===== src/rtl/cgmii_pkg.sv =====
// Shared constants, state encoding and block helpers for the CGMII frame generator.
package cgmii_pkg;

  localparam int unsigned BLK_W  = 64;
  localparam int unsigned CTRL_W = 8;

  // Whole-block encodings, byte0 in [63:56]
  localparam logic [BLK_W-1:0] Q_ORD_BLOCK = 64'h9C68_7973_0000_0000;
  localparam logic [BLK_W-1:0] IDLE_BLOCK  = 64'h0707_0707_0707_0707;
  localparam logic [BLK_W-1:0] ERROR_BLOCK = 64'hFEFE_FEFE_FEFE_FEFE;

  localparam logic [7:0] START_BYTE = 8'hFB;
  localparam logic [7:0] TERM_BYTE  = 8'hFD;
  localparam logic [7:0] IDLE_BYTE  = 8'h07;

  // Control masks, bit7 belongs to byte0
  localparam logic [CTRL_W-1:0] CTRL_ALL  = 8'hFF;
  localparam logic [CTRL_W-1:0] CTRL_NONE = 8'h00;
  localparam logic [CTRL_W-1:0] CTRL_LEAD = 8'h80;

  typedef enum logic [4:0] {
    ST_INIT  = 5'b00001,
    ST_START = 5'b00010,
    ST_DATA  = 5'b00100,
    ST_TERM  = 5'b01000,
    ST_IDLE  = 5'b10000
  } state_e;

  // Terminate block: k payload bytes kept from prbs, then FD, then idles
  function automatic logic [BLK_W-1:0] term_block(input logic [BLK_W-1:0] prbs,
                                                   input logic [2:0]       k);
    logic [BLK_W-1:0] d;
    d = IDLE_BLOCK;
    for (int i = 0; i < 8; i++) begin
      if (i < int'(k)) begin
        d[63-8*i -: 8] = prbs[63-8*i -: 8];
      end else if (i == int'(k)) begin
        d[63-8*i -: 8] = TERM_BYTE;
      end
    end
    return d;
  endfunction

endpackage


===== src/rtl/prbs64_gen.sv =====
// 31-bit LFSR (x^31 + x^28 + 1) producing 64 fresh bits per enable.
// o_data holds the next unused word; the oldest generated bit sits in bit 63.
module prbs64_gen #(
  parameter logic [30:0] SEED = 31'h7FFFFFFF
) (
  input  logic        i_clock,
  input  logic        i_reset,
  input  logic        i_enable,
  output logic [63:0] o_data
);

  localparam int unsigned LFSR_W = 31;
  localparam int unsigned WORD_W = 64;

  // Run the LFSR 64 steps; returns {final state, generated word}
  function automatic logic [LFSR_W+WORD_W-1:0] step64(input logic [LFSR_W-1:0] s_in);
    logic [LFSR_W-1:0] s;
    logic [WORD_W-1:0] w;
    logic              nb;
    s = s_in;
    w = '0;
    for (int i = 0; i < int'(WORD_W); i++) begin
      nb          = s[30] ^ s[27];
      w[63-i]     = nb;
      s           = {s[29:0], nb};
    end
    return {s, w};
  endfunction

  localparam logic [LFSR_W+WORD_W-1:0] RESET_VAL = step64(SEED);

  logic [LFSR_W-1:0] lfsr_q, lfsr_d;
  logic [WORD_W-1:0] data_q, data_d;

  // Next state and word, taken only when enabled
  always_comb begin
    lfsr_d = lfsr_q;
    data_d = data_q;
    if (i_enable) begin
      {lfsr_d, data_d} = step64(lfsr_q);
    end
  end

  // LFSR state and pre-computed word
  always_ff @(posedge i_clock or negedge i_reset) begin
    if (!i_reset) begin
      {lfsr_q, data_q} <= RESET_VAL;
    end else begin
      lfsr_q <= lfsr_d;
      data_q <= data_d;
    end
  end

  assign o_data = data_q;

endmodule


===== src/rtl/cgmii_frame_gen.sv =====
// CGMII test-traffic source: INIT ordered sets, then START / DATA / TERM / IDLE
// frames with PRBS payload, valid/ready handshake and frame counter.
// Optional error injection is compiled in with CGMII_FRAME_GEN_ERR_INJ_EN.
module cgmii_frame_gen
  import cgmii_pkg::*;
#(
  parameter int unsigned NB_DATA   = 64,
  parameter int unsigned NB_CTRL   = 8,
  parameter int unsigned NB_LEN    = 16,
  parameter int unsigned NB_IDLE   = 8,
  parameter int unsigned N_INIT_OS = 4,
  parameter logic [30:0] PRBS_SEED = 31'h7FFFFFFF
) (
  input  logic               i_clock,
  input  logic               i_reset,
  input  logic               i_enable,
  input  logic [NB_LEN-1:0]  i_cfg_ndata,
  input  logic [NB_IDLE-1:0] i_cfg_nidle,
  input  logic [2:0]         i_cfg_nterm,
  input  logic               i_ready,
  input  logic               i_err_inject,
  output logic [NB_DATA-1:0] o_tx_data,
  output logic [NB_CTRL-1:0] o_tx_ctrl,
  output logic               o_valid,
  output logic [NB_LEN-1:0]  o_frame_count
);

  localparam int unsigned NB_OS = 4;

  state_e             state_q, state_d;
  logic [NB_OS-1:0]   os_cnt_q, os_cnt_d;
  logic [NB_LEN-1:0]  blk_cnt_q, blk_cnt_d;
  logic [NB_LEN-1:0]  ndata_q, ndata_d;
  logic [NB_IDLE-1:0] nidle_q, nidle_d;
  logic [2:0]         nterm_q, nterm_d;
  logic [NB_DATA-1:0] data_q, data_d;
  logic [NB_CTRL-1:0] ctrl_q, ctrl_d;
  logic               valid_q, valid_d;
  logic [NB_LEN-1:0]  fcnt_q, fcnt_d;
  logic               prbs_en;
  logic [63:0]        prbs_data;

`ifdef CGMII_FRAME_GEN_ERR_INJ_EN
  logic               err_q, err_d;
`else
  logic               err_inject_unused;
  assign err_inject_unused = i_err_inject;
`endif

  prbs64_gen #(
    .SEED (PRBS_SEED)
  ) u_prbs (
    .i_clock  (i_clock),
    .i_reset  (i_reset),
    .i_enable (prbs_en),
    .o_data   (prbs_data)
  );

  // Next-state and next-word logic; everything holds unless the current beat is taken
  always_comb begin
    state_d   = state_q;
    os_cnt_d  = os_cnt_q;
    blk_cnt_d = blk_cnt_q;
    ndata_d   = ndata_q;
    nidle_d   = nidle_q;
    nterm_d   = nterm_q;
    data_d    = data_q;
    ctrl_d    = ctrl_q;
    valid_d   = valid_q;
    fcnt_d    = fcnt_q;
    prbs_en   = 1'b0;
`ifdef CGMII_FRAME_GEN_ERR_INJ_EN
    err_d     = err_q | i_err_inject;
`endif
    if (!valid_q || i_ready) begin
      if (!i_enable) begin
        valid_d = 1'b0;
      end else begin
        valid_d = 1'b1;
        case (state_q)
          ST_INIT: begin
            data_d = NB_DATA'(Q_ORD_BLOCK);
            ctrl_d = NB_CTRL'(CTRL_LEAD);
            if (os_cnt_q == NB_OS'(N_INIT_OS - 1)) begin
              os_cnt_d = '0;
              state_d  = ST_START;
            end else begin
              os_cnt_d = os_cnt_q + NB_OS'(1);
            end
          end
          ST_START: begin
            data_d    = NB_DATA'({START_BYTE, prbs_data[55:0]});
            ctrl_d    = NB_CTRL'(CTRL_LEAD);
            prbs_en   = 1'b1;
            ndata_d   = i_cfg_ndata;
            nidle_d   = i_cfg_nidle;
            nterm_d   = i_cfg_nterm;
            blk_cnt_d = '0;
            state_d   = (i_cfg_ndata != '0) ? ST_DATA : ST_TERM;
          end
          ST_DATA: begin
            data_d  = NB_DATA'(prbs_data);
            ctrl_d  = NB_CTRL'(CTRL_NONE);
            prbs_en = 1'b1;
`ifdef CGMII_FRAME_GEN_ERR_INJ_EN
            if (err_q) begin
              data_d = NB_DATA'(ERROR_BLOCK);
              ctrl_d = NB_CTRL'(CTRL_ALL);
              err_d  = i_err_inject;
            end
`endif
            if (blk_cnt_q == ndata_q - NB_LEN'(1)) begin
              blk_cnt_d = '0;
              state_d   = ST_TERM;
            end else begin
              blk_cnt_d = blk_cnt_q + NB_LEN'(1);
            end
          end
          ST_TERM: begin
            data_d    = NB_DATA'(term_block(prbs_data, nterm_q));
            ctrl_d    = NB_CTRL'(CTRL_ALL >> nterm_q);
            prbs_en   = 1'b1;
            fcnt_d    = fcnt_q + NB_LEN'(1);
            blk_cnt_d = '0;
            state_d   = (nidle_q != '0) ? ST_IDLE : ST_START;
          end
          ST_IDLE: begin
            data_d = NB_DATA'(IDLE_BLOCK);
            ctrl_d = NB_CTRL'(CTRL_ALL);
            if (blk_cnt_q == NB_LEN'(nidle_q) - NB_LEN'(1)) begin
              blk_cnt_d = '0;
              state_d   = ST_START;
            end else begin
              blk_cnt_d = blk_cnt_q + NB_LEN'(1);
            end
          end
          default: begin
            state_d = ST_INIT;
          end
        endcase
      end
    end
  end

  // State, shadow config and registered outputs
  always_ff @(posedge i_clock or negedge i_reset) begin
    if (!i_reset) begin
      state_q   <= ST_INIT;
      os_cnt_q  <= '0;
      blk_cnt_q <= '0;
      ndata_q   <= '0;
      nidle_q   <= '0;
      nterm_q   <= '0;
      data_q    <= NB_DATA'(IDLE_BLOCK);
      ctrl_q    <= NB_CTRL'(CTRL_ALL);
      valid_q   <= 1'b0;
      fcnt_q    <= '0;
`ifdef CGMII_FRAME_GEN_ERR_INJ_EN
      err_q     <= 1'b0;
`endif
    end else begin
      state_q   <= state_d;
      os_cnt_q  <= os_cnt_d;
      blk_cnt_q <= blk_cnt_d;
      ndata_q   <= ndata_d;
      nidle_q   <= nidle_d;
      nterm_q   <= nterm_d;
      data_q    <= data_d;
      ctrl_q    <= ctrl_d;
      valid_q   <= valid_d;
      fcnt_q    <= fcnt_d;
`ifdef CGMII_FRAME_GEN_ERR_INJ_EN
      err_q     <= err_d;
`endif
    end
  end

  assign o_tx_data     = data_q;
  assign o_tx_ctrl     = ctrl_q;
  assign o_valid       = valid_q;
  assign o_frame_count = fcnt_q;

endmodule


===== config.mk =====
export PLATFORM = ihp-sg13g2
export DESIGN_NAME = cgmii_frame_gen
export DESIGN_NICKNAME = d
export VERILOG_FILES = /design/src/rtl/cgmii_pkg.sv /design/src/rtl/prbs64_gen.sv /design/src/rtl/cgmii_frame_gen.sv
export SDC_FILE = /design/constraint.sdc
export NUM_CORES = 1
export LEC_CHECK = 0
export ABC_CLOCK_PERIOD_IN_PS = 2400
export BUFFER_PORTS_ARGS = -buffer_cell sg13g2_buf_2
export CAP_MARGIN = 0
export CORE_UTILIZATION = 45
export DETAILED_ROUTE_END_ITERATION = 10
export PLACE_DENSITY = 0.65
export SETUP_SLACK_MARGIN = 0.15
export SLEW_MARGIN = 15
export SYNTH_ARGS = -nofsm -noshare
export SYNTH_HDL_FRONTEND = slang
export SYNTH_SLANG_ARGS = --single-unit
export TNS_END_PERCENT = 10

===== constraint.sdc =====
create_clock -name i_clock -period 2.4 [get_ports i_clock]
set_input_delay 0.36 -clock i_clock [delete_from_list [all_inputs] [get_ports i_clock]]
set_output_delay 0.36 -clock i_clock [all_outputs]
set_load 0.03 [all_outputs]

===== ihp-sg13g2_excerpts/config.mk =====
# Excerpt of ihp-sg13g2/config.mk
# The design's config.mk overrides what is set with ?=.
export DONT_USE_CELLS += \
sg13g2_lgcp_1 \
sg13g2_sighold \
sg13g2_slgcp_1 \
sg13g2_dfrbp_2
export CORE_MARGIN ?= 17.5
export PLACE_DENSITY ?= 0.65
export MIN_ROUTING_LAYER    ?= Metal2
export MAX_ROUTING_LAYER    ?= Metal5

===== ihp-sg13g2_excerpts/tech.lef =====
# Excerpt of ihp-sg13g2/lef/sg13g2_tech.lef
LAYER Metal2
  TYPE ROUTING ;
  DIRECTION VERTICAL ;
  PITCH 0.48 ;
  WIDTH 0.20 ;
END Metal2
LAYER Metal3
  TYPE ROUTING ;
  DIRECTION HORIZONTAL ;
  PITCH 0.42 ;
  WIDTH 0.20 ;
END Metal3
LAYER Metal4
  TYPE ROUTING ;
  DIRECTION VERTICAL ;
  PITCH 0.48 ;
  WIDTH 0.20 ;
END Metal4
LAYER Metal5
  TYPE ROUTING ;
  DIRECTION HORIZONTAL ;
  PITCH 0.42 ;
  WIDTH 0.20 ;
END Metal5
# Excerpt of ihp-sg13g2/lef/sg13g2_stdcell.lef
SITE CoreSite
  CLASS CORE ;
  SIZE 0.48 BY 3.78 ;
END CoreSite

===== ihp-sg13g2_excerpts/setRC.tcl =====
# Excerpt of ihp-sg13g2/setRC.tcl
# Resistance in kohm and capacitance in pF, per um of wire. Final timing uses extracted values instead.
set_layer_rc -layer Metal2 -resistance 2.53519E-03 -capacitance 1.69121E-04
set_layer_rc -layer Metal3 -resistance 1.54329E-03 -capacitance 1.82832E-04
set_layer_rc -layer Metal4 -resistance 6.31424E-04 -capacitance 1.66454E-04
set_layer_rc -layer Metal5 -resistance 6.84051E-04 -capacitance 8.57431E-05
set_wire_rc -signal -resistance 2.07259E-03 -capacitance 1.73072E-04
set_wire_rc -clock -resistance 2.48603E-03 -capacitance 1.44812E-04

===== ihp-sg13g2_excerpts/cells.lib =====
/* Parts of the Liberty data used for synthesis and timing (excerpt, values as in the source).
   Cells: for some kinds of gate, the type with the most instances after synthesis of the first run.
   It also covers part of the worst setup path after synthesis of the first run. Delay tables are
   given for some arcs of that path, cut to the rows and columns near its slews and loads. Of an
   arc's conditions, only those that set its delay on the path are kept. The other tables are
   samples, cut to their first index points. Other cells, attributes and tables are omitted. */
/* ihp-sg13g2/lib/sg13g2_stdcell_typ_1p20V_25C.lib */
library (sg13g2_stdcell_typ_1p20V_25C) {
  delay_model : table_lookup;
  capacitive_load_unit (1,pf);
  leakage_power_unit : "1pW";
  time_unit : "1ns";
  voltage_unit : "1V";
  nom_temperature : 25;
  nom_voltage : 1.2;
  operating_conditions (sg13g2_stdcell_typ_1p20V_25C) {
    process : 1;
    temperature : 25;
    voltage : 1.2;
  }
  power_lut_template (POWER_7x7ds1) {
    variable_1 : input_transition_time;
    variable_2 : total_output_net_capacitance;
  }
  lu_table_template (TIMING_DELAY_7x7ds1) {
    variable_1 : input_net_transition;
    variable_2 : total_output_net_capacitance;
  }
  power_lut_template (passive_POWER_7x1ds1) {
    variable_1 : input_transition_time;
  }
  cell (sg13g2_and3_1) {
    area : 12.7008;
    pin (X) {
      direction : "output";
      function : "(A*B*C)";
      timing () {
        related_pin : "B";
        timing_sense : positive_unate;
        timing_type : combinational;
        cell_rise (TIMING_DELAY_7x7ds1) {
          index_1 ("0.0186, 0.0966");
          index_2 ("0.001, 0.0234, 0.039");
          values ( \
            "0.0991048, 0.174572, 0.218677", \
            "0.129781, 0.205969, 0.250111" \
          );
        }
      }
    }
    pin (A) {
      direction : "input";
      capacitance : 0.00253572;
    }
    pin (B) {
      direction : "input";
      capacitance : 0.00251441;
    }
    pin (C) {
      direction : "input";
      capacitance : 0.00252248;
    }
  }
  cell (sg13g2_and4_1) {
    area : 14.5152;
    pin (X) {
      direction : "output";
      function : "(A*B*C*D)";
      timing () {
        related_pin : "D";
        timing_sense : positive_unate;
        timing_type : combinational;
        cell_rise (TIMING_DELAY_7x7ds1) {
          index_1 ("0.0186, 0.0966, 0.174");
          index_2 ("0.001, 0.0234");
          values ( \
            "0.139669, 0.222515", \
            "0.167619, 0.250848", \
            "0.188147, 0.272422" \
          );
        }
      }
    }
    pin (A) {
      direction : "input";
      capacitance : 0.00236977;
    }
    pin (B) {
      direction : "input";
      capacitance : 0.00249579;
    }
    pin (C) {
      direction : "input";
      capacitance : 0.00249119;
    }
    pin (D) {
      direction : "input";
      capacitance : 0.00249915;
    }
  }
  cell (sg13g2_buf_1) {
    area : 7.2576;
    cell_leakage_power : 110.317;
    pin (X) {
      direction : "output";
      function : "A";
    }
    pin (A) {
      direction : "input";
      capacitance : 0.00226339;
    }
  }
  cell (sg13g2_buf_2) {
    area : 9.072;
    pin (X) {
      direction : "output";
      function : "A";
      timing () {
        related_pin : "A";
        timing_sense : positive_unate;
        timing_type : combinational;
        cell_rise (TIMING_DELAY_7x7ds1) {
          index_1 ("0.0186, 0.0966");
          index_2 ("0.001, 0.0468, 0.078");
          values ( \
            "0.0560683, 0.126202, 0.169967", \
            "0.0935084, 0.164723, 0.20844" \
          );
        }
      }
    }
    pin (A) {
      direction : "input";
      capacitance : 0.00261926;
    }
  }
  cell (sg13g2_buf_4) {
    area : 14.5152;
    pin (X) {
      direction : "output";
      function : "A";
      timing () {
        related_pin : "A";
        timing_sense : positive_unate;
        timing_type : combinational;
        cell_rise (TIMING_DELAY_7x7ds1) {
          index_1 ("0.0186, 0.0966, 0.174");
          index_2 ("0.001, 0.0936");
          values ( \
            "0.0708627, 0.146472", \
            "0.112562, 0.189354", \
            "0.142069, 0.221334" \
          );
        }
      }
    }
    pin (A) {
      direction : "input";
      capacitance : 0.00370215;
    }
  }
  cell (sg13g2_dfrbpq_1) {
    area : 48.9888;
    cell_leakage_power : 510.516;
    pin (Q) {
      direction : "output";
      function : "IQ";
    }
    pin (CLK) {
      direction : "input";
      capacitance : 0.00276968;
      internal_power () {
        rise_power (passive_POWER_7x1ds1) {
          index_1 ("0.0186, 0.0966");
          values ( \
            "0.0110468, 0.0106605" \
          );
        }
      }
    }
    pin (D) {
      direction : "input";
      capacitance : 0.00141962;
    }
    pin (RESET_B) {
      direction : "input";
      capacitance : 0.00508666;
    }
    ff (IQ,IQN) {
      clear : "RESET_B'";
      clocked_on : "CLK";
      next_state : "D";
    }
  }
  cell (sg13g2_nand2_1) {
    area : 7.2576;
    cell_leakage_power : 81.2456;
    pin (Y) {
      direction : "output";
      function : "!(A*B)";
    }
    pin (A) {
      direction : "input";
      capacitance : 0.00288593;
    }
    pin (B) {
      direction : "input";
      capacitance : 0.00297812;
    }
  }
  cell (sg13g2_nand4_1) {
    area : 10.8864;
    pin (Y) {
      direction : "output";
      function : "!(A*B*C*D)";
      timing () {
        related_pin : "D";
        timing_sense : negative_unate;
        timing_type : combinational;
        cell_fall (TIMING_DELAY_7x7ds1) {
          index_1 ("0.0186, 0.0966");
          index_2 ("0.001, 0.0234");
          values ( \
            "0.0829563, 0.26089", \
            "0.108794, 0.289985" \
          );
        }
      }
    }
    pin (A) {
      direction : "input";
      capacitance : 0.00287103;
    }
    pin (B) {
      direction : "input";
      capacitance : 0.00301034;
    }
    pin (C) {
      direction : "input";
      capacitance : 0.00302907;
    }
    pin (D) {
      direction : "input";
      capacitance : 0.00299934;
    }
  }
  cell (sg13g2_o21ai_1) {
    area : 9.072;
    cell_leakage_power : 126.64;
    pin (Y) {
      direction : "output";
      function : "!((A1+A2)*B1)";
      internal_power () {
        related_pin : "B1";
        rise_power (POWER_7x7ds1) {
          index_1 ("0.0186, 0.0966, 0.174");
          index_2 ("0.001, 0.0234, 0.039");
          values ( \
            "0.00172614, 0.00224959, 0.00224182", \
            "0.00156982, 0.00200902, 0.00204874", \
            "0.00172095, 0.00186158, 0.00200056" \
          );
        }
      }
    }
    pin (A1) {
      direction : "input";
      capacitance : 0.00337155;
    }
    pin (A2) {
      direction : "input";
      capacitance : 0.0033406;
    }
    pin (B1) {
      direction : "input";
      capacitance : 0.00320963;
    }
  }
  cell (sg13g2_xnor2_1) {
    area : 14.5152;
    pin (Y) {
      direction : "output";
      function : "!(A^B)";
      timing () {
        related_pin : "B";
        timing_sense : positive_unate;
        timing_type : combinational;
        when : "A";
        cell_fall (TIMING_DELAY_7x7ds1) {
          index_1 ("0.0966, 0.174");
          index_2 ("0.001, 0.0234, 0.039");
          values ( \
            "0.103958, 0.197621, 0.261463", \
            "0.124748, 0.219568, 0.283388" \
          );
        }
      }
    }
    pin (A) {
      direction : "input";
      capacitance : 0.00562179;
    }
    pin (B) {
      direction : "input";
      capacitance : 0.00508831;
    }
  }
}

---- Yosys cells after proc, flatten, opt, wreduce, memory -nomap -nowiden ----
Cells that the tools add are included.
storage, ports and cells
  bits in registers ....................... 236
  latch bits .............................. 0
  memory bits (writable) .................. 0
  ROM bits ................................ 0
  output and inout bits ................... 89
  memories ................................ 0
cells by class
  add/sub/neg operators ................... 5
  multipliers ............................. 0
  div/mod/pow operators ................... 0
  order comparisons ....................... 7
  equal/unequal tests ..................... 18
  shifts and indexed selects .............. 1
  multiplexer cells ....................... 31
  bitwise operators ....................... 64
  reductions and logical operators ........ 18
operator list
  cell                   count
  $pmux 64 s5            1
  $mux 8                 15
  $xor 1x1->1            64
  $pmux 16 s3            1
  $add 16x1->16 const B  2
  $eq 16x16->1           2
  $mux 16                2
  $pmux 8 s4             1
  $pmux 5 s5             1
  $mux 5                 4
  $reduce_and 3->1       6
  $reduce_bool 16->1     1
  $sub 16x1->16 const B  1
  $eq 3x3->1 const A     4
  $lt 3x3->1 const A     3
  $sub 8x1->9 const B    1
  $mux 4                 2
  $reduce_bool 8->1      1
  $shr 8x3->8 const A    1
  $eq 2x3->1 const A     2
  $lt 1x3->1 const A     2
  $lt 2x3->1 const A     2
  $ne 2x2->1 const B     3
  $eq 5x1->1 const B     1
  17 further kinds       21

---- Depth between registers and ports, before layout ----
Gate-level depths: netlist of the first run.
  word-level depth ........................ 5
  depth in mapped cells ................... 14
  mapped depth without buffers ............ 8

---- By module ----
A second synthesis of the first run with hierarchy kept.
unflattened totals
  cell total of the unflattened synthesis .. 1066
  area total of the unflattened synthesis .. 18780.3 µm²
modules (own cells, without submodules)
  module           instances  cells an instance  area each (µm²)  sequential area each (µm²)
  cgmii_frame_gen  1          804                13456.8          6907.4
  prbs64_gen       1          262                5323.4           3135.3

---- Least setup slack after synthesis of the first run ----
OpenSTA, ideal clock, no wires.
  kind .................................... input-to-reg
  from .................................... input i_ready
  to ...................................... register fcnt_q[15], in the netlist o_frame_count[15]
  library setup time ...................... 126 ps
  arrival time ............................ 1761 ps
  setup slack ............................. 513 ps
  cell stages on the path ................. 13
  cell sequence ........................... nand2b_1 > and2_1 > buf_2 > and3_1 > buf_4 > and4_1 > buf_2 > and4_1 > buf_8 > and3_1 > buf_8 > nand4_1 > xnor2_1
on the way
  cells in the longest elaborated chain, start to end .. 2
ends and longest elaborated chain
  element                            RTL line                RTL
  from (decl)                        cgmii_frame_gen.sv:20   input logic i_ready,
  $logic_or 1x1->1                   cgmii_frame_gen.sv:75   if (!valid_q || i_ready) begin
  $reduce_and 3->1 (no source line)  n/a
  to (signal assigned)               cgmii_frame_gen.sv:171  fcnt_q <= fcnt_d;
  to (decl)                          cgmii_frame_gen.sv:39   logic [NB_LEN-1:0] fcnt_q, fcnt_d;
No other way between the ends.
A chain may end at the register's enable or synchronous reset.

---- Final worst setup path of the first run ----
  from .................................... register ndata_q[1]
  to ...................................... register state_q[1]
on the way
  cells in the longest elaborated chain, start to end .. 4
ends and longest elaborated chain
  element                            RTL line                RTL
  from (decl)                        cgmii_frame_gen.sv:33   logic [NB_LEN-1:0] ndata_q, ndata_d;
  from (signal assigned)             cgmii_frame_gen.sv:165  ndata_q <= ndata_d;
  $sub 16x1->16                      cgmii_frame_gen.sv:112  if (blk_cnt_q == ndata_q - NB_LEN'(1)) begin
  $eq 16x16->1                       cgmii_frame_gen.sv:112
  $ne 2x2->1 (no source line)        n/a
  $reduce_and 5->1 (no source line)  n/a
  to (signal assigned)               cgmii_frame_gen.sv:162  state_q <= state_d;
  to (decl)                          cgmii_frame_gen.sv:30   state_e state_q, state_d;
No other way between the ends.

---- Use of the excerpt's cells after synthesis of the first run ----
instances and area
  library cell                   count  area (µm²)
  dfrbpq_1                       205    10042.7
  nand2_1                        163    1183.0
  o21ai_1                        155    1406.2
  buf_1                          93     675.0
  xnor2_1                        76     1103.2
  buf_2                          13     117.9
  and3_1                         10     127.0
  nand4_1                        10     108.9
  and4_1                         4      58.1
  buf_4                          3      43.5
  types not in the excerpt (22)  387    4137.7
  total                          1119   19003.1

---- Slew, load and delay along the worst setup path after synthesis of the first run ----
OpenSTA, ideal clock, no wires.
launch
  kind .................................... input-to-reg
  arrival at the input port ............... 0.3600 ns
arcs
  library cell  timing arc  edges         input transition (ns)  fanout  load (pF)  cell delay (ns)
  nand2b_1      A_N -> Y    rise -> rise  0.0000                 3       0.0088     0.0670
  and2_1        B -> X      rise -> rise  0.0657                 1       0.0027     0.0947
  buf_2         A -> X      rise -> rise  0.0262                 7       0.0212     0.0908
  and3_1        B -> X      rise -> rise  0.0545                 1       0.0039     0.1229
  buf_4         A -> X      rise -> rise  0.0392                 4       0.0140     0.0925
  and4_1        D -> X      rise -> rise  0.0323                 1       0.0027     0.1507
  buf_2         A -> X      rise -> rise  0.0411                 4       0.0140     0.0868
  and4_1        D -> X      rise -> rise  0.0410                 1       0.0087     0.1762
  buf_8         A -> X      rise -> rise  0.0636                 5       0.0171     0.0840
  and3_1        B -> X      rise -> rise  0.0242                 1       0.0087     0.1273
  buf_8         A -> X      rise -> rise  0.0570                 4       0.0145     0.0798
  nand4_1       D -> Y      rise -> fall  0.0227                 1       0.0051     0.1166
  xnor2_1       B -> Y      fall -> fall  0.1176                 1       0.0014     0.1114
end of the path
  arrival time ............................ 1.7607 ns
  required time ........................... 2.2741 ns
  setup slack ............................. 0.5134 ns

==> run_results.csv, run 1 <==
group,metric,value,unit
critical_path,worstSetupStartpointType,"flip-flop",
logic_synthesis,synth_cell_types,32,
floorplanning,boundaryPins,121,
logic_synthesis,synth-compound-area-share,11.6,%
cells_and_area,final.fill_count,2256,
timing,hold_viol_final,0,
critical_path,worstSetupEndpointType,"flip-flop",
place,dpl.cell_count,1228,
floorplanning,initial_core_util,46.3,%
cells_and_area,insertedDiodeCount,0,
timing,timing.final.setup_violations,0,
timing,period_needed,2020,ps
cells_and_area,finalNetCount,1293,
logic_synthesis,synth_seq_area_share,52.8,%
cells_and_area,finalCoreUtilization,51.8,%
logic_synthesis,post_synth_and_or_nand_nor_area_fraction,15.8,%
timing,timing.fmax,0.494,GHz
timing,fanout_violations,0,
power,power_frac_comb,28.9,%
logic_synthesis,mux_contribution_to_synthesized_area,3.91,%
logic_synthesis,largest_family_of_logic_cells_by_synthesized_area,"simple AND/OR/NAND/NOR gates",
power,p_leak,1370,nW
run,cap_violations,0,
critical_path,worstReg2RegEnd,"state_q[1]",
power,switching_power,4.25,mW
timing,final-max-slew-violation-count,0,
timing,worst_hold_slack_across_all_endpoints,228,ps
timing,setup_slack,377,ps
timing,clock_skew,9.00,ps
detailed_routing,drc,0,
cts,clock_path_buffers,3,
floorplanning,num_tap_cells,0,
logic_synthesis,synth_warnings,1,
cts,cts.sinks,205,
detailed_routing,drt_iter0_drc,422,
timing,relSlewSlack,79.6,%
logic_synthesis,postSynthCellCount,1119,
cts,post_cts_clock_slew_at_the_launch_and_capture_registers_of_the_worst_setup_and_hold_paths,30,ps
grt,pin_count_of_the_biggest_net_entering_global_routing,9,
min_path,min-delay-path-class,"primary input to flip-flop",
power,pwr-share-seq,50.9,%
grt,first_global_vias,8230,
timing,layout_worst_path_cycle_share,84.3,%
cells_and_area,layout_common_cells,"205 x dfrbpq_1, 163 x nand2_1, 155 x o21ai_1",
min_path,timing.hold.worst_endpoint,"nidle_q[5]",
cts,clock_latency,300,ps
timing,rsz0062_at_grt,"no",
cells_and_area,final-seq-area,10000,µm²
detailed_routing,vias,7926,
logic_synthesis,synth_area_per_cell,17.0,µm²
critical_path,register_to_register_path_setup_slack,380,ps
cells_and_area,synthToLayoutAreaGrowth,12.0,%
min_path,worst_hold_path.num_cells,3,
critical_path,worst_path_maximum_fanout,8,
cts,cts_hold_bufs,0,
timing,finalSetupTns,0,ps
cells_and_area,layout.cells.most_common,"dfrbpq_1",
logic_synthesis,synth_area,19000,µm²
cells_and_area,layout-drive-gt1-share,12.8,%
cts,cts.htree.levels,2,
power,pwr-share-clk,20.2,%
cells_and_area,fin_cells,1262,
floorplanning,placement_rows,53,
cts,cts_tree,"done",
place,place.detailed.hpwl,28900,µm
min_path,hp-start,"i_cfg_nidle[5]",
cts,tritoncts.num_buffers,31,
detailed_routing,final_antenna_net_count,0,
status,outcome,"complete, no violations",
power,max_vdd_drop,12.0,mV
floorplanning,die_height,241,µm
logic_synthesis,synth_net_count,1151,
critical_path,reg2reg_depth,8,
detailed_routing,drt_pre_antenna_iters,5,
grt,number_of_antenna_violations_at_the_first_check_in_global_routing,0,
logic_synthesis,synth_xor_xnor_area_share,8.48,%
critical_path,setup.worst_path.class,"flip-flop to flip-flop",
grt,wire_length_of_the_first_global_routing_pass,57800,µm
power,power.switching_fraction,29.9,%
floorplanning,die_x,241,µm
cts,post_cts_resize_count,0,
floorplanning,coreArea,41100,µm²
place,post-place-ws,393,ps
cts,postCtsSetupRepairBufs,0,
critical_path,regToRegStartpoint,"ndata_q[1]",
floorplanning,die_footprint,57800,µm²
place,port_buffers,119,
detailed_routing,drt-vias-per-instance,6.28,
logic_synthesis,yosys_register_bits,205,
place,globalplace.congestion,0.496,
grt,grt-ovfl-total,0,
cts,cts_root_buffer,"buf_8",
critical_path,worstPathArrival,2210,ps
grt,grt.total_usage,8.48,%
detailed_routing,wl,37100,µm
power,power_density,667,nW/µm²
cells_and_area,multi_input_area,7580,µm²
timing,tightest_slew,513,ps
detailed_routing,detail_route.wl_per_cell,29.4,µm
power,cellInternalPower,9.94,mW
critical_path,timing.critical_path.required,2580,ps
worst max-delay path by stage:
stage | from | to | slack, ps | depth (start not counted)
2_1_floorplan | i_ready | o_frame_count[15] | 510 | 13
3_3_place_gp | ndata_q[1] | state_q[1] | 400 | 8
3_5_place_dp | ndata_q[1] | state_q[4] | 390 | 8
4_1_cts | ndata_q[1] | state_q[1] | 370 | 8
5_1_grt | ndata_q[1] | state_q[0] | 160 | 8
6_report | ndata_q[1] | state_q[1] | 380 | 8
routing by layer:
metal,vias to the layer above,GRT usage [%],routed length (µm)
Metal1,4161,-,-
Metal2,3645,21.3,20000
Metal3,118,13.4,16500
Metal4,2,0,646
Metal5,-,0,9
power groups by stage:
| stage | clock network [mW] | logic, mW | registers [mW] |
|---|---|---|---|
| 2_1_floorplan | 0 | 3.12 | 6.99 |
| 5_1_grt | 3.01 | 4.56 | 7.36 |
| 6_report | 2.87 | 4.10 | 7.22 |
| 3_3_place_gp | 0 | 4.03 | 7.25 |
| 3_5_place_dp | 0 | 4.10 | 7.26 |
| 4_1_cts | 2.88 | 4.13 | 7.23 |
through the flow:
stage,power (mW),instance area [µm²]
2_1_floorplan,10.1,19000
3_3_place_gp,11.3,19900
3_5_place_dp,11.4,19900
4_1_cts,14.2,21300
5_1_grt,14.9,21300
6_report,14.2,21300
cell families (layout without fill, tap and decap cells):
| logic type | Yosys count | in the layout |
|---|---|---|
| buffers and inverters | 186 | 329 |
| XOR/XNOR | 111 | 111 |
| AO/OA/AOI/OAI | 228 | 228 |
| multiplexers | 41 | 41 |
| AND/OR/NAND/NOR | 348 | 348 |
| flip-flops | 205 | 205 |
flip-flops by register name, summed over array words and instances (netlist names):
register / count
o_tx_data: 64
u_prbs.o_data: 34
u_prbs.lfsr_q: 30
blk_cnt_q: 16
ndata_q: 16
o_frame_count: 16
nidle_q: 8
o_tx_ctrl: 8
state_q: 5
os_cnt_q: 4
nterm_q: 3
o_valid: 1
area by class of cell:
cell class                 count  area share, %
timing repair buffer         224           8.76
inverter                      71           1.82
sequential                   205           47.2
multi-input combinational    728           35.6
clock buffer                  34           6.63
cells in the mapped netlist, drive strengths merged:
master    n  area, µm²
o21ai   155       1410
nor2     40        290
xnor2    76       1100
a221oi   11        160
mux2     41        744
nand2   163       1180
and3     10        127
nand4    10        109
dfrbpq  205      10000
nand3b    7       88.9
or4       6       87.1
a22oi    24        260
xor2     35        508
and2     11       99.8
a21oi    28        254
nand3    29        263
nor4     17        218
or3       3       38.1
buf     115       1000
nor3     14        142
inv      71        386
or2       7       63.5
nor2b    13        118
a21o     10        127
nand2b   14        127
and4      4       58.1
worst max-delay path, stage by stage, from the launching register on:
cell,delay [ps]
dfrbpq_1,240
nor4_2,240
and3_1,220
o21ai_1,70
a221oi_1,160
nand4_1,160
o21ai_1,240
nand3_1,350
mux2_1,210
(Power assumes the default switching activity.)
==> run 2: changes to the inputs <==
Settings changed: ABC_CLOCK_PERIOD_IN_PS 2400 to 1710, PLACE_DENSITY 0.65 to 0.68.
Clock period 2.4 ns to 1.71 ns, I/O delays scaled along.
==> run_results.csv, run 2 (synthesized netlist as in run 1, its figures left out) <==
group,metric,value,unit
status,outcome,"complete, no violations",
power,max_vdd_drop,30.5,mV
detailed_routing,final_antenna_net_count,0,
cts,cts_hold_bufs,0,
critical_path,setup.worst_path.class,"flip-flop to flip-flop",
cts,cts.htree.levels,2,
run,cap_violations,0,
timing,tightest_slew,340,ps
power,power_density,921,nW/µm²
grt,pin_count_of_the_biggest_net_entering_global_routing,9,
timing,finalSetupTns,0,ps
power,cellInternalPower,14.4,mW
cts,tritoncts.num_buffers,31,
timing,timing.final.setup_violations,0,
timing,period_needed,1690,ps
timing,relSlewSlack,86.4,%
power,power.switching_fraction,30.0,%
cells_and_area,largest_reg_flops,64,
power,switching_power,6.18,mW
detailed_routing,drt_iter0_drc,465,
cts,cts_tree,"done",
detailed_routing,vias,8238,
cells_and_area,insertedDiodeCount,0,
min_path,hp-start,"i_cfg_nidle[5]",
critical_path,regToRegStartpoint,"ndata_q[1]",
timing,rsz0062_at_grt,"yes",
critical_path,timing.critical_path.from,"ndata_q[1]",
cells_and_area,synthToLayoutAreaGrowth,17.5,%
detailed_routing,drt-vias-per-instance,6.15,
detailed_routing,drc,0,
floorplanning,boundaryPins,121,
cts,cts.sinks,205,
cells_and_area,finalCoreUtilization,54.4,%
place,globalplace.congestion,0.489,
grt,grt-ovfl-total,0,
power,p_leak,1310,nW
power,design_power_total,20.6,mW
floorplanning,placement_rows,53,
grt,wire_length_of_the_first_global_routing_pass,59300,µm
detailed_routing,drt_pre_antenna_iters,4,
timing,timing.fmax,0.592,GHz
cells_and_area,fin_cells,1340,
floorplanning,die_height,241,µm
cells_and_area,layout_common_cells,"196 x dfrbpq_1, 155 x o21ai_1, 155 x nand2_1",
timing,hold_viol_final,0,
critical_path,timing.critical_path.required,1900,ps
grt,grt.total_usage,8.67,%
power,power_frac_comb,31.4,%
critical_path,worstPathArrival,1880,ps
detailed_routing,wl,38200,µm
cts,clock_latency,310,ps
timing,fanout_violations,0,
cts,clock_path_buffers,3,
floorplanning,num_tap_cells,0,
cells_and_area,finalNetCount,1371,
timing,clock_skew,16.8,ps
floorplanning,initial_core_util,46.3,%
grt,first_global_vias,8563,
timing,final-max-slew-violation-count,0,
power,pwr-share-seq,49.1,%
grt,number_of_antenna_violations_at_the_first_check_in_global_routing,0,
floorplanning,die_footprint,57800,µm²
cells_and_area,stdcell_area,22300,µm²
cells_and_area,layout-drive-gt1-share,18.5,%
timing,layout_worst_path_cycle_share,98.8,%
floorplanning,coreArea,41100,µm²
critical_path,worstSetupStartpointType,"flip-flop",
cts,post_cts_clock_slew_at_the_launch_and_capture_registers_of_the_worst_setup_and_hold_paths,30,ps
power,pwr-share-clk,19.6,%
critical_path,worst_path_maximum_fanout,5,
cts,cts_root_buffer,"buf_8",
cells_and_area,layout.cells.most_common,"dfrbpq_1",
floorplanning,die_x,241,µm
place,port_buffers,119,
critical_path,worstSetupEndpointType,"flip-flop",
place,dpl.cell_count,1293,
detailed_routing,detail_route.wl_per_cell,28.5,µm
place,place.detailed.hpwl,29700,µm
min_path,min-delay-path-class,"primary input to flip-flop",
place,place_area,20400,µm²
==> run 2: metrics by stage <==
| step | worst slack, ps | hold WS, ps |
|---|---|---|
| floorplan | -134 | 260 |
| global placement | -127 | 270 |
| CTS | 39.3 | 94.9 |
| detailed placement | -163 | 273 |
| finish | 20.8 | 119 |
| global route | -83.1 | 85.7 |
==> run 2: power groups by stage <==
stage / Clock [mW] / Combinational, mW / Sequential [mW]
6_report: 4.02 / 6.45 / 10.1
3_3_place_gp: 0 / 5.99 / 10.1
2_1_floorplan: 0 / 4.38 / 9.82
3_5_place_dp: 0 / 6.10 / 10.1
5_1_grt: 4.24 / 7.11 / 10.3
4_1_cts: 4.05 / 6.18 / 10.1
==> run 2: routing by layer <==
layer   GRT usage [%]  vias to the layer above  routed length [µm]
Metal1              -                     4325                   -
Metal2           22.1                     3783               21000
Metal3           13.4                      130               16300
Metal4         0.0227                        0                 910
Metal5              0                        -                   0
==> run 2: area by class of cell <==
cell class                 count  area (µm²)
timing repair buffer         302        2770
multi-input combinational    728        7690
clock buffer                  34        1410
fill                        2255       18700
sequential                   205       10100
inverter                      71         390
==> run 2: final timing paths <==
kind	to	slack [ps]	depth (start not counted)
max in group asynchronous	o_tx_data[58]	910	4
setup / recovery	state_q[1]	20	10
setup reg to reg	state_q[1]	20	10
hold / removal	nidle_q[5]	120	3
hold reg to reg	o_frame_count[15]	280	1
min in group asynchronous	u_prbs.o_data[44]	330	2
==> run 2: critical path, cell delays in order (launching register included) <==
cell and delay, ps:
dfrbpq_2 190, buf_1 80, or4_1 240, nor4_2 130, nor2_1 60, a221oi_1 130
nand4_1 150, o21ai_1 220, nand3_1 120, buf_4 120, mux2_1 130
==> run 2: timing repair <==
item	4_1_cts	5_1_grt
pin swaps	11	44
gates resized for setup	12	69
setup endpoints to repair	61	180
setup buffers	4	9
==> run 3: changes to the inputs <==
Settings changed: ABC_AREA set to 1, SYNTH_HIERARCHICAL set to 1.
==> run_results.csv, run 3 <==
group,metric,value,unit
detailed_routing,final_antenna_net_count,0,
grt,first_global_vias,8458,
cells_and_area,finalNetCount,1464,
logic_synthesis,synth_top_cell_area_share,53.8,%
logic_synthesis,synth_cell_types,37,
min_path,worst_hold_path.num_cells,2,
logic_synthesis,synth_area,18700,µm²
status,violations_in_the_final_reports,"negative setup slack",
detailed_routing,drt_iter0_drc,382,
logic_synthesis,synthMostInstantiatedCell,"dfrbpq_1",
floorplanning,placement_rows,53,
timing,layout_worst_path_cycle_share,107,%
logic_synthesis,synth-compound-area-share,10.8,%
grt,wire_length_of_the_first_global_routing_pass,57500,µm
detailed_routing,vias,8285,
critical_path,crit_path_top_delay_cell,"dfrbpq_2",
timing,rsz0062_at_grt,"yes",
grt,grt.total_usage,8.48,%
critical_path,worstSetupEndpointType,"flip-flop",
detailed_routing,detail_route.wl_per_cell,26.0,µm
floorplanning,coreArea,40700,µm²
logic_synthesis,synth_seq_area_share,53.8,%
critical_path,worst-path-stages,15,
timing,final-max-slew-violation-count,0,
cells_and_area,layout-drive-gt1-share,20.5,%
critical_path,timing.critical_path.required,1900,ps
detailed_routing,drc,0,
place,dpl.cell_count,1392,
cts,clock_path_buffers,3,
critical_path,worst-path-buf-inv,2,
logic_synthesis,synth_xor_xnor_area_share,7.78,%
critical_path,longest_individual_stage_delay_on_the_worst_path,180,ps
cts,cts_hold_bufs,0,
critical_path,crit_end,"blk_cnt_q[2]",
cts,tritoncts.num_buffers,31,
logic_synthesis,mux_contribution_to_synthesized_area,1.08,%
critical_path,regToRegStartpoint,"ndata_q[1]",
status,outcome,"finished with violations",
timing,timing.final.setup_violations,22,
power,design_power_total,20.2,mW
critical_path,register_to_register_path_setup_slack,-120,ps
critical_path,worstPathArrival,2020,ps
cts,cts.sinks,205,
cts,cts_tree,"done",
cells_and_area,synthToLayoutAreaGrowth,19.9,%
critical_path,worstReg2RegEnd,"blk_cnt_q[2]",
cells_and_area,layout.cells.most_common,"dfrbpq_1",
floorplanning,die_x,239,µm
critical_path,timing.critical_path.from,"ndata_q[1]",
floorplanning,initial_core_util,45.9,%
timing,timing.fmax,0.547,GHz
timing,period_needed,1830,ps
cts,cts.htree.levels,2,
place,place.detailed.hpwl,29200,µm
critical_path,worstSetupStartpointType,"flip-flop",
detailed_routing,wl,37200,µm
grt,number_of_antenna_violations_at_the_first_check_in_global_routing,0,
cts,clock_latency,310,ps
min_path,min-delay-path-class,"primary input to flip-flop",
power,max_vdd_drop,17.0,mV
detailed_routing,drt-vias-per-instance,5.78,
floorplanning,die_footprint,57000,µm²
cells_and_area,insertedDiodeCount,0,
cts,cts_root_buffer,"buf_8",
logic_synthesis,synth_warnings,4,
cells_and_area,layout_common_cells,"202 x dfrbpq_1, 150 x buf_2, 146 x nand2_1",
timing,fanout_violations,0,
logic_synthesis,yosys.area.top_type,"dfrbpq_1",
logic_synthesis,postSynthCellCount,1140,
critical_path,worst_path_maximum_fanout,7,
critical_path,reg2reg_depth,15,
timing,tightest_slew,280,ps
timing,worst_hold_slack_across_all_endpoints,115,ps
cells_and_area,finalCoreUtilization,55.0,%
floorplanning,num_tap_cells,0,
place,port_buffers,119,
run,cap_violations,0,
place,post-place-ws,-86.4,ps
grt,grt-ovfl-total,0,
critical_path,critical-path-top-delay-family,"simple AND/OR/NAND/NOR gates",
place,globalplace.congestion,0.508,
critical_path,timing.critical_path.cells,"nor2_2, nand4_1, nor3_2, nand3_1, buf_4, nor2_2, nand3_1, nand2_1, xnor2_1, nand3_1, nor3_2, nor2b_2, nor3_2, buf_8, nor2b_1",
logic_synthesis,synthTopCellsByArea,"dfrbpq_1 54%, nand2_1 6.2%, xnor2_1 5.7%",
floorplanning,boundaryPins,121,
logic_synthesis,largest_family_of_logic_cells_by_synthesized_area,"simple AND/OR/NAND/NOR gates",
logic_synthesis,synth_area_per_cell,16.4,µm²
cells_and_area,fin_cells,1433,
floorplanning,die_height,239,µm
logic_synthesis,post_synth_and_or_nand_nor_area_fraction,18.7,%
grt,pin_count_of_the_biggest_net_entering_global_routing,9,
detailed_routing,drt_pre_antenna_iters,5,
timing,setup_slack,-118,ps
cts,post_cts_clock_slew_at_the_launch_and_capture_registers_of_the_worst_setup_and_hold_paths,30,ps
timing,hold_viol_final,0,
power,power_density,904,nW/µm²
logic_synthesis,synth_flop_cell,"dfrbpq_1",
logic_synthesis,synth_net_count,1172,
min_path,hp-start,"i_ready",
logic_synthesis,yosys-top-cells-count,"205 x dfrbpq_1, 159 x nand2_1, 144 x inv_1, 118 x nor2_1, 100 x a21oi_1",
timing,relSlewSlack,88.8,%
power,p_leak,1290,nW
critical_path,setup.worst_path.class,"flip-flop to flip-flop",
timing,clock_skew,14.5,ps
logic_synthesis,yosys_register_bits,205,
run 3: where the power goes:
group,total (mW),internal (mW),switching (mW)
clock,3.99,2.62,1.37
sequential,10.3,9.20,1.14
combinational,5.91,2.46,3.45
total,20.2,14.3,5.96
run 3: worst min-delay path by stage:
stage,end,slack [ps]
3_5_place_dp,o_tx_data[48],270
2_1_floorplan,o_tx_data[48],260
3_3_place_gp,o_frame_count[15],270
4_1_cts,o_valid,90
6_report,o_valid,110
5_1_grt,o_valid,80
run 3: timing repair:
action / in CTS / in global routing
setup buffers: 1 / 6
endpoints found under the setup margin: 131 / 183
pin swaps: 5 / 15
gates resized for setup: 7 / 41
run 3: through the flow:
stage | TNS, ps | instance area (µm²)
floorplan | -20.7 | 18700
global placement | -398 | 20700
detailed placement | -1070 | 20700
CTS | -1440 | 22200
global route | -6540 | 22400
finish | -1600 | 22400
run 3: kinds of logic (layout without fill, tap and decap cells):
group                     after synthesis  after routing
AOI/OAI and AO/OA                     212            212
buffers and inverters                 193            486
and+or+nand+nor                       419            419
xor gates and xnor gates              100            100
DFF                                   205            205
muxes                                  11             11
run 3: cell type report:
class                   count  area [µm²]
inverters                 151         867
fillers                  2231       18300
multi-input cells         742        7320
flip-flops and latches    205       10000
repair buffers            301        2740
clock buffers              34        1410
run 3: layer usage:
metal   track usage [%]  routed length, µm  up-vias
Metal4            0.153                876        4
Metal2             21.9              20500     3691
Metal1                -                  -     4449
Metal3             12.9              15800      141
Metal5                0                  5        -
